===== src/rtl/vend_dispense_ctrl.sv =====
// vend_dispense_ctrl: queues product/change requests from the vending FSM
// and runs the product motor and change hopper one at a time, with
// drop-sensor completion, run timeouts and a forced gap between dispenses.
// Optional build macro SENSE_SYNC_EN: pass the drop sensors through
// 2-flop synchronizers (adds 2 cycles of detection latency; the timeout
// windows are not stretched).
module vend_dispense_ctrl #(
    parameter int PEND_W    = 3,
    parameter int MOTOR_TO  = 16,
    parameter int HOPPER_TO = 12,
    parameter int GAP_CYC   = 4
) (
    input  logic clk,
    input  logic rst,
    input  logic p_out,
    input  logic c_out,
    input  logic prod_sense,
    input  logic coin_sense,
    input  logic fault_clr,
    output logic motor_on,
    output logic hopper_on,
    output logic prod_done,
    output logic chg_done,
    output logic busy,
    output logic fault,
    output logic overflow
);

    localparam int TMR_MAX = (MOTOR_TO > HOPPER_TO) ? MOTOR_TO : HOPPER_TO;
    localparam int TMR_W   = $clog2(TMR_MAX + 1);
    localparam int GAP_W   = $clog2(GAP_CYC + 1);

    localparam logic [PEND_W-1:0] PEND_MAX = '1;
    localparam logic [PEND_W-1:0] PEND_ONE = PEND_W'(1);
    localparam logic [TMR_W-1:0]  MOTOR_LAST  = TMR_W'(MOTOR_TO - 1);
    localparam logic [TMR_W-1:0]  HOPPER_LAST = TMR_W'(HOPPER_TO - 1);
    localparam logic [TMR_W-1:0]  TMR_ONE     = TMR_W'(1);
    localparam logic [GAP_W-1:0]  GAP_LAST    = GAP_W'(GAP_CYC - 1);
    localparam logic [GAP_W-1:0]  GAP_ONE     = GAP_W'(1);

    typedef enum logic [2:0] {
        S_IDLE,
        S_PROD,
        S_CHG,
        S_GAP,
        S_FAULT
    } state_t;

    state_t            state;
    logic [PEND_W-1:0] prod_pend;
    logic [PEND_W-1:0] chg_pend;
    logic [TMR_W-1:0]  timer;
    logic [GAP_W-1:0]  gap_cnt;

    logic ps;
    logic cs;

`ifdef SENSE_SYNC_EN
    logic [1:0] ps_sync;
    logic [1:0] cs_sync;

    // Two-stage synchronizers for the asynchronous drop sensors
    always_ff @(posedge clk) begin
        if (rst) begin
            ps_sync <= 2'b00;
            cs_sync <= 2'b00;
        end else begin
            ps_sync <= {ps_sync[0], prod_sense};
            cs_sync <= {cs_sync[0], coin_sense};
        end
    end

    assign ps = ps_sync[1];
    assign cs = cs_sync[1];
`else
    assign ps = prod_sense;
    assign cs = coin_sense;
`endif

    // Dispatch decisions are taken from the registered counts, product first
    logic p_dec;
    logic c_dec;
    logic p_full;
    logic c_full;

    assign p_dec  = (state == S_IDLE) && (prod_pend != '0);
    assign c_dec  = (state == S_IDLE) && (prod_pend == '0) && (chg_pend != '0);
    // A counter at max that is being dispatched this cycle can still accept
    assign p_full = (prod_pend == PEND_MAX) && !p_dec;
    assign c_full = (chg_pend == PEND_MAX) && !c_dec;

    // Request capture: runs in every state, saturates and flags overflow
    always_ff @(posedge clk) begin
        if (rst) begin
            prod_pend <= '0;
            chg_pend  <= '0;
            overflow  <= 1'b0;
        end else begin
            case ({p_out && !p_full, p_dec})
                2'b10:   prod_pend <= prod_pend + PEND_ONE;
                2'b01:   prod_pend <= prod_pend - PEND_ONE;
                default: prod_pend <= prod_pend;
            endcase
            case ({c_out && !c_full, c_dec})
                2'b10:   chg_pend <= chg_pend + PEND_ONE;
                2'b01:   chg_pend <= chg_pend - PEND_ONE;
                default: chg_pend <= chg_pend;
            endcase
            if ((p_out && p_full) || (c_out && c_full))
                overflow <= 1'b1;
        end
    end

    // Dispense sequencer with registered actuator and status outputs
    always_ff @(posedge clk) begin
        if (rst) begin
            state     <= S_IDLE;
            timer     <= '0;
            gap_cnt   <= '0;
            motor_on  <= 1'b0;
            hopper_on <= 1'b0;
            prod_done <= 1'b0;
            chg_done  <= 1'b0;
            fault     <= 1'b0;
        end else begin
            prod_done <= 1'b0;
            chg_done  <= 1'b0;
            case (state)
                S_IDLE: begin
                    if (p_dec) begin
                        state    <= S_PROD;
                        timer    <= '0;
                        motor_on <= 1'b1;
                    end else if (c_dec) begin
                        state     <= S_CHG;
                        timer     <= '0;
                        hopper_on <= 1'b1;
                    end
                end
                S_PROD: begin
                    // A sense on the last window cycle still counts as success
                    if (ps) begin
                        state     <= S_GAP;
                        gap_cnt   <= '0;
                        motor_on  <= 1'b0;
                        prod_done <= 1'b1;
                    end else if (timer == MOTOR_LAST) begin
                        state    <= S_FAULT;
                        motor_on <= 1'b0;
                        fault    <= 1'b1;
                    end else begin
                        timer <= timer + TMR_ONE;
                    end
                end
                S_CHG: begin
                    if (cs) begin
                        state     <= S_GAP;
                        gap_cnt   <= '0;
                        hopper_on <= 1'b0;
                        chg_done  <= 1'b1;
                    end else if (timer == HOPPER_LAST) begin
                        state     <= S_FAULT;
                        hopper_on <= 1'b0;
                        fault     <= 1'b1;
                    end else begin
                        timer <= timer + TMR_ONE;
                    end
                end
                S_GAP: begin
                    if (gap_cnt == GAP_LAST)
                        state <= S_IDLE;
                    else
                        gap_cnt <= gap_cnt + GAP_ONE;
                end
                S_FAULT: begin
                    // The in-flight request is gone; queued ones wait for clear
                    if (fault_clr) begin
                        state <= S_IDLE;
                        fault <= 1'b0;
                    end
                end
                default: begin
                    state     <= S_IDLE;
                    motor_on  <= 1'b0;
                    hopper_on <= 1'b0;
                    fault     <= 1'b0;
                end
            endcase
        end
    end

    assign busy = (state != S_IDLE) || (prod_pend != '0) || (chg_pend != '0);

endmodule


===== config.mk =====
export PLATFORM = asap7
export DESIGN_NAME = vend_dispense_ctrl
export DESIGN_NICKNAME = d
export VERILOG_FILES = /design/src/rtl/vend_dispense_ctrl.sv
export SDC_FILE = /design/constraint.sdc
export NUM_CORES = 1
export LEC_CHECK = 0
export ABC_AREA = 1
export ABC_CLOCK_PERIOD_IN_PS = 490
export BUFFER_PORTS_ARGS = -buffer_cell BUFx4_ASAP7_75t_R
export CAP_MARGIN = 5
export CORE_MARGIN = 2.5
export CORE_UTILIZATION = 61
export CORNER = TC
export CTS_BUF_LIST = BUFx4_ASAP7_75t_R
export CTS_CLUSTER_SIZE = 10
export DETAILED_ROUTE_END_ITERATION = 6
export HOLD_SLACK_MARGIN = 2.0
export PLACE_DENSITY = 0.82
export SLEW_MARGIN = 10
export SYNTH_ARGS = -nofsm -noshare
export SYNTH_HDL_FRONTEND = slang
export SYNTH_SLANG_ARGS = --single-unit

===== constraint.sdc =====
# times in ps, capacitances in fF
create_clock -name clk -period 490 [get_ports clk]
set_input_delay 0 -clock clk [delete_from_list [all_inputs] [get_ports clk]]
set_output_delay 0 -clock clk [all_outputs]
set_load 5 [all_outputs]

# After elaboration in Yosys (flattened, before gate mapping)
# Cells that the tools add are included.
[classes] add_sub_neg=6 n_eq_ne=30 muxes=39 bitwise_logic=5 n_reduce_logical=36
[ops] operator="$mux 3" count=11
[ops] operator="$mux 5" count=6
[ops] operator="$ne 2x2->1 const B" count=14
[ops] operator="$pmux 3 s5" count=1
[ops] operator="$pmux 5 s3" count=1
[ops] operator="$reduce_bool 3->1" count=5
[ops] operator="$mux 1" count=14
[ops] operator="$pmux 3 s2" count=2
[ops] operator="$reduce_and 6->1" count=2
[ops] operator="$eq 5x4->1 const B" count=2
[ops] operator="$add 3x1->3 const B" count=3
[ops] operator="$eq 3x2->1 const B" count=3
[ops] operator="$eq 3x3->1 const B" count=3
[ops] operator="$logic_and 1x1->1" count=9
[ops] operator="$ne 3x3->1 const B" count=3
[ops] operator="$pmux 3 s3" count=1
[ops] operator="$reduce_and 4->1" count=2
[ops] operator="$logic_not 3->1" count=2
[ops] operator="$pmux 1 s3" count=2
[ops] operator="$reduce_or 2->1" count=3
[ops] operator="$reduce_or 3->1" count=2
[ops] operator="$sub 3x1->3 const B" count=2
[ops] operator="$add 5x1->5 const B" count=1
[ops] operator="$not 1->1" count=5
[ops] operator="9 further kinds" count=17
[word_totals] ff_bits=23 in_bits=7 output_inout_bits=7 wordCells=127

# Logic depth before layout (Yosys ltp)
# Gate-level depths: netlist of run 1.
[logic_depth] depth_word=9 mapped_depth=9 ltp_nobuf=9

# Worst setup path before layout of run 1
# OpenSTA, ideal clock, no wires.
[synth_timing] path_type="register to register" from="reg prod_pend[0]" to="reg prod_pend[0]" setup_time_ps=20.6 arrival_time_ps=236.4 t_required_ps=469.4 slack_ps=233.0 path_stages_with_launch=9 n_path_buf=0 synth_period_minus_slack_ps=257.0 cell_sequence="DFFHQNx1 -> NAND2x2 -> NOR2x1 -> NOR2x1 -> INVx1 -> NAND2x2 -> NAND2x2 -> AND2x2 -> NOR2x2"
[synth_between] elab_chain_len=8 elab_cells_between_ends=13 cone_classes="add/sub (2); eq/ne (3); mux (1); reduce/logical (7)"
[synth_rtl] item="start: declaration" line="50" source="logic [PEND_W-1:0] prod_pend;"
[synth_rtl] item="start signal: assignment" line="100" source="2'b10: prod_pend <= prod_pend + PEND_ONE;"
[synth_rtl] item="start signal: assignment" line="101" source="2'b01: prod_pend <= prod_pend - PEND_ONE;"
[synth_rtl] item="start signal: assignment" line="102" source="default: prod_pend <= prod_pend;"
[synth_rtl] item="$reduce_bool 3->1" line="86" source="assign p_dec = (state == S_IDLE) && (prod_pend != '0);"
[synth_rtl] item="$logic_and 1x1->1" line="86"
[synth_rtl] item="$logic_not 1->1" line="89" source="assign p_full = (prod_pend == PEND_MAX) && !p_dec;"
[synth_rtl] item="$logic_and 1x1->1" line="89"
[synth_rtl] item="$logic_not 1->1" line="99" source="case ({p_out && !p_full, p_dec})"
[synth_rtl] item="$logic_and 1x1->1" line="99"
[synth_rtl] item="$eq 2x1->1 / $eq 2x2->1 (equally long branches)" line="99"
[synth_rtl] item="$pmux 3 s2 / $reduce_bool 2->1 (equally long branches)"
# Parallel ways exist; a longest one is shown, timed or not.
# A chain may end at the register's enable or synchronous reset.

# Worst setup path in the final report of run 1
[layout_timing] from="reg state[1]" to="out busy"
[layout_between] elab_chain_len=3
[layout_rtl] item="start: declaration" line="49" source="state_t state;"
[layout_rtl] item="start signal: assignment" line="117" source="state <= S_IDLE;"
[layout_rtl] item="start signal: assignment" line="131" source="state <= S_PROD;"
[layout_rtl] item="start signal: assignment" line="135" source="state <= S_CHG;"
[layout_rtl] item="$reduce_bool 3->1" line="192" source="assign busy = (state != S_IDLE) || (prod_pend != '0) || (chg_pend != '0);"
[layout_rtl] item="$logic_or 1x1->1 (2 in a row)" line="192"
[layout_rtl] item="end: declaration" line="24" source="output logic busy,"
# No other way between the ends.

==> results of run 1 <==
==> metrics by stage <==
stage	util	total power (W)	cells	cell area, um2
6_report	0.706	0.000409	289	30.4
5_1_grt	0.706	0.000424	289	30.4
4_1_cts	0.706	0.000410	289	30.4
3_3_place_gp	0.683	0.000377	277	29.4
3_5_place_dp	0.683	0.000379	277	29.4
2_1_floorplan	-	0.000357	221	27.5
==> final cells by class <==
| cell class | count | share of cell area |
|---|---|---|
| Timing Repair Buffer | 21 | 0.0628 |
| Sequential cell | 23 | 0.221 |
| Inverter | 40 | 0.0609 |
| Clock buffer | 4 | 0.0134 |
| Tap cell | 48 | 0.0460 |
| Multi-Input combinational cell | 153 | 0.596 |
==> what timing repair did <==
item,in CTS,in global routing
hold buffers,8,0
endpoints found under the hold margin,17,0
setup buffers,0,0
setup endpoints to repair,0,0
==> where the power goes <==
group	switching, W	internal [W]	total, W
Sequential	0.0000227	0.0000809	0.000104
Combinational	0.000173	0.0000999	0.000273
Clock	0.0000175	0.0000148	0.0000323
==> path summary, 6_finish.rpt <==
check                                  to  slack (ps)  depth (start not counted)
hold / removal       prod_done$_SDFF_PP0_           4                          4
setup / recovery                     busy         193                          4
setup reg to reg       fault$_SDFFE_PP0P_         195                          7
hold reg to reg   gap_cnt[2]$_SDFFE_PP0P_          54                          1
==> worst min-delay path, cell delays in order <==
cell	delay, ps
BUFx2	15
BUFx4	26
NAND2x2	19
NOR2x1	12
==> cells in the final DEF, fill, tap and decap left out <==
cell type / synthesis / layout
AND2x4: 1 / 1
OR3x1: 2 / 2
INVx1: 36 / 36
OAI21x1: 21 / 21
AO21x1: 8 / 8
XOR2x1: 1 / 1
NOR2x1: 26 / 26
AND4x1: 1 / 1
AND3x1: 4 / 4
BUFx4: 0 / 17
NOR2x2: 6 / 6
INVx3: 1 / 1
NOR3x1: 4 / 4
XNOR2x2: 2 / 2
NAND2x2: 10 / 10
INVx2: 2 / 2
NAND3x1: 14 / 14
AOI21x1: 17 / 17
AOI211x1: 1 / 1
BUFx2: 2 / 8
DFFHQNx1: 23 / 23
OR4x1: 1 / 1
XOR2x2: 1 / 1
OA21x2: 4 / 4
INVx4: 1 / 1
AND3x4: 2 / 2
AND2x2: 9 / 9
NAND3x2: 3 / 3
NAND2x1: 15 / 15
==> cells by family after synthesis <==
logic type	synth area share
AO/OA/AOI/OAI	0.208
XOR/XNOR	0.0239
AND/OR/NAND/NOR	0.427
flip-flops	0.244
buffers and inverters	0.0970
==> flip-flops by register name, indices dropped and copies added, names as in the netlist <==
name and count:
chg_pend 3, state 3, motor_on 1, prod_done 1
chg_done 1, prod_pend 3, hopper_on 1, gap_cnt 3
overflow 1, fault 1, timer 5
==> routing by layer <==
layer	global-route usage	share of wire	wire length, um	vias up
M1	-	-	-	737
M2	0.0927	0.42	184	897
M3	0.0799	0.48	212	64
M4	0.00673	0.046	20	13
M5	0.0197	0.048	21	0
M6	0	0	0	0
M7	0	0	0	-
==> run_results.csv, run 1 <==
group,metric,value,unit
status,outcome,"finished, final reports clean",
critical_path,critPathCaptureType,"output pin",
timing,grt_setup_unrepaired,"false",
placement,gpl.final_weighted_congestion,0.501,
yosys,synth_fp_nets,228,
placement,place_hpwl,364,um
routing,ant_nets,0,
yosys,ys_ff_latch,23,
yosys,yosysUniqueCellTypes,30,
clock_tree,cts_tree,"done",
critical_path,crit_slowest_cell,"DFFHQNx1",
critical_path,startpoint,"state[1]$_SDFFE_PP0P_",
timing,fin_hold_ws,4.36,ps
die,rows,24,
global_routing,grt_pass1_vias,1631,
yosys,synthTopCellsByCount,"36 x INVx1, 26 x NOR2x1, 23 x DFFHQNx1, 21 x OAI21x1, 17 x AOI21x1",
layout,drive_gt1_frac,0.278,
critical_path,critical_path.top_delay_family,"simple AND/OR/NAND/NOR gates",
timing,setup_violations,0,
timing,relSlewSlack,0.631,
timing,clock.fmax,3370,MHz
timing,period_minus_slack,297,ps
timing,period_share,0.606,
yosys,yosys-top-cells-area,"DFFHQNx1 24%, OAI21x1 8.9%, NOR2x1 8.3%, NAND3x1 8.2%, AOI21x1 7.2%",
layout,area_growth,10.6,%
global_routing,grt-ovfl-total,0,
timing,fin_ws,193,ps
yosys,netlist_area,27.5,um2
yosys,synth.most_common_cell,"INVx1",
routing,drtIter0Drc,21,
layout,diodes,0,
critical_path,max_stage_delay,100,ps
critical_path,worst-endpoint-arrival,297,ps
yosys,synth_top_area_cell,"DFFHQNx1",
yosys,syn_avg_cell_area,0.124,um2
timing,finalHoldViolCount,0,
yosys,postSynthCellCount,221,
worst_hold_path,min_path_type,"in -> reg",
routing,num_vias,1711,
timing,fin_skew,2.64,ps
job,cap_violations,0,
clock_tree,h-tree-depth,1,
clock_tree,cts_resized,0,
clock_tree,clk_pin_slew,26,ps
layout,fillers,267,
clock_tree,clk_path_buf_depth,2,
die,die_w,11.7,um
clock_tree,root_buffer,"BUFx4",
die,die_h,11.7,um
die,top_level_ports,14,
timing,drv_slew,0,
die,die_area,137,um2
routing,vias_per_cell,5.92,
yosys,synth_top_area_share,0.244,
critical_path,crit_buf_inv,1,
routing,drc,0,
routing,first_pass_iters,4,
global_routing,grt_max_degree,15,
yosys,yosysWarningCount,1,
pwr,p_leak,24.7,nW
placement,io_buffer_count,13,
die,start_util,0.639,
critical_path,crit_chain,"NAND3x2 > NOR2x2 > NAND2x2 > BUFx4",
global_routing,grt_usage,0.0412,
routing,wire_per_inst,1.52,um
clock_tree,clkLatencyLatePin,54,ps
yosys,synthFlopType,"DFFHQNx1",
layout,multi_input_area,18.1,um2
global_routing,grt_pass1_wl,733,um
clock_tree,clock_sinks,23,
timing,worst_slew_pin_slew,118,ps
yosys,postSynth.asyncResetShare,0,
critical_path,worstPathRequired,490,ps
pwr,powerDensity,13400,mW/mm2
critical_path,path_max_fanout,9,
critical_path,path_class,"reg -> out",
timing,tns,0,ps
pwr,ir_drop,3.36,mV
critical_path,crit-reg2reg-launch,"state[1]$_SDFFE_PP0P_",
layout,fin_nets,249,
critical_path,cp-start-kind,"flop",
clock_tree,cts_buffers,3,
routing,postRouteWirelength,439,um
yosys,yosysSeqAreaShare,0.244,
worst_hold_path,worstHoldStart,"prod_sense",
placement,pre_cts_ws,195,ps
die,core,43.0,um2
layout,seqCellArea,6.71,um2
Power figures use the tool's default switching activity.
==> run 2: changes to the inputs <==
- ABC_CLOCK_PERIOD_IN_PS: 490 -> 260
- CORE_UTILIZATION: 61 -> 56
- PLACE_DENSITY: 0.82 -> 0.79
- clock period: 490 -> 260 ps (I/O delays scaled with it)
==> run_results.csv, run 2 (synthesized netlist as in run 1, its figures left out) <==
group,metric,value,unit
critical_path,critPathCaptureType,"flop",
global_routing,use_m3,0.0773,
global_routing,grt_max_degree,15,
clock_tree,clk_path_buf_depth,2,
layout,drive_gt1_frac,0.331,
timing,tns,0,ps
routing,vias_per_cell,5.74,
placement,place_hpwl,365,um
worst_hold_path,min_path_type,"in -> reg",
die,die_w,12.0,um
timing,grt_setup_unrepaired,"false",
status,outcome,"finished, final reports clean",
clock_tree,clock_sinks,23,
routing,first_pass_iters,2,
die,start_util,0.585,
global_routing,grt_usage,0.0380,
global_routing,grt_pass1_vias,1731,
critical_path,crit_slowest_cell,"DFFHQNx1",
layout,layout_commonest_cell,"INVx1",
clock_tree,cts_buffers,3,
die,rows,25,
placement,io_buffer_count,13,
routing,wire_per_inst,1.42,um
clock_tree,clk_pin_slew,25,ps
global_routing,grt-ovfl-total,0,
pwr,p_leak,28.1,nW
timing,clock.fmax,4020,MHz
timing,period_minus_slack,249,ps
layout,fin_nets,265,
routing,ant_nets,0,
worst_hold_path,whs_endpoint,"prod_done$_SDFF_PP0_",
critical_path,path_class,"reg -> reg",
job,cap_violations,0,
die,die_h,12.0,um
timing,setup_violations,0,
timing,relSlewSlack,0.720,
timing,fin_ws,11.3,ps
critical_path,path_max_fanout,5,
timing,drv_slew,0,
critical_path,worst-endpoint-arrival,291,ps
layout,final_cell_mix,"35 x INVx1, 25 x NOR2x1, 23 x DFFHQNx1",
worst_hold_path,hold_path_depth,4,
layout,diodes,0,
critical_path,max_stage_delay,59,ps
critical_path,reg2reg_slack,11,ps
routing,postRouteWirelength,436,um
die,die_area,144,um2
clock_tree,cts_tree,"done",
clock_tree,clkLatencyLatePin,53,ps
routing,drtIter0Drc,54,
timing,worst_slew_pin_slew,89.7,ps
routing,drc,0,
layout,multi_input_area,18.2,um2
layout,largest_reg_flops,5,
timing,period_share,0.957,
layout,area_growth,17.3,%
pwr,powerDensity,25600,mW/mm2
critical_path,crit-reg2reg-launch,"timer[4]$_SDFFE_PP0P_",
critical_path,crit_chain,"INVx1 > NOR2x1 > NAND2x1 > NOR2x1 > NOR3x1 > NAND3x1 > AOI21x1",
layout,top_register,"timer",
timing,fin_skew,2.23,ps
worst_hold_path,worstHoldStart,"prod_sense",
timing,finalHoldViolCount,0,
global_routing,grt_pass1_wl,740,um
global_routing,grt_use_m2,0.0835,
die,top_level_ports,14,
critical_path,worstRegToRegCells,7,
pwr,ir_drop,5.65,mV
placement,pre_cts_ws,4.85,ps
critical_path,critPathMostFrequentCell,"NOR2x1",
die,core,47.0,um2
layout,fillers,256,
routing,num_vias,1762,
global_routing,grt_use_m4,0.00730,
critical_path,worstPathRequired,302,ps
critical_path,cp-start-kind,"flop",
clock_tree,h-tree-depth,1,
global_routing,top_usage_layer,"M2",
critical_path,reg2reg_to,"timer[0]$_SDFFE_PP0P_",
layout,seqCellArea,6.71,um2
placement,gpl.final_weighted_congestion,0.510,
clock_tree,root_buffer,"BUFx4",
-- run 2: cell count changes in the layout (fill, tap and decap cells not counted) --
cell    previous run  this run
NOR2x2             6         7
AND2x2             9         8
BUFx6f             0         4
AND2x4             1         2
NOR2x1            26        25
BUFx3              0        13
INVx1             36        35
BUFx4             17        16
BUFx2              8         7
INVx2              2         3
BUFx4f             0         1
-- run 2: power breakdown --
group	internal, W	leakage, nW	switching [W]
logic	0.000234	22.5	0.000359
registers	0.000152	5.10	0.0000206
clock network	0.0000278	0.477	0.0000323
-- run 2: worst max-delay path by stage --
stage,from,endpoint,slack (ps),cells past startpoint
4_1_cts,state[2]$_SDFFE_PP0P_,busy,2,6
3_5_place_dp,prod_pend[1]$_SDFFE_PP0P_,prod_pend[0]$_SDFFE_PP0P_,5,8
6_report,timer[4]$_SDFFE_PP0P_,timer[0]$_SDFFE_PP0P_,11,7
5_1_grt,prod_pend[0]$_SDFFE_PP0P_,prod_pend[0]$_SDFFE_PP0P_,0.6,10
3_3_place_gp,prod_pend[1]$_SDFFE_PP0P_,chg_pend[1]$_SDFFE_PP0P_,7,6
2_1_floorplan,prod_pend[0]$_SDFFE_PP0P_,prod_pend[0]$_SDFFE_PP0P_,3,8
-- run 2: metrics by stage --
step	power [W]	instance area (um2)	hold slack, ps	std cells	util
floorplan	0.000673	27.5	15.8	221	-
global placement	0.000745	30.8	39.2	292	0.656
detailed placement	0.000748	30.8	39.2	292	0.656
CTS	0.000818	32.0	4.10	306	0.681
global route	0.000856	32.3	5.82	307	0.686
finish	0.000826	32.3	3.89	307	0.686
-- run 2: layout make-up --
| class | count | area share |
|---|---|---|
| Sequential cell | 23 | 0.208 |
| Inverter | 40 | 0.0579 |
| Clock buffer | 4 | 0.0127 |
| Multi-Input combinational cell | 153 | 0.566 |
| Tap cell | 50 | 0.0452 |
| Timing Repair Buffer | 37 | 0.111 |
-- run 2: metal layers --
layer | up-vias | share of wire | wire length (um)
M5 | 0 | 0.037 | 16
M4 | 16 | 0.064 | 28
M7 | - | 0 | 0
M3 | 66 | 0.49 | 212
M6 | 0 | 0 | 0
M1 | 769 | - | -
M2 | 911 | 0.41 | 178
-- run 2: worst max-delay path, delay by kind of cell, from the launching register on --
kind	cells	cell delay [ps]
and+or+nand+nor	5	140
AOI/OAI and AO/OA	1	15
buffers and inverters	1	22
DFF	1	59
-- run 2: what timing repair did --
action,4_1_cts,5_1_grt
setup buffers,3,1
hold buffers,7,0
gates resized for setup,0,4
pin swaps,1,4
setup endpoints to repair,1,3
endpoints found under the hold margin,17,0
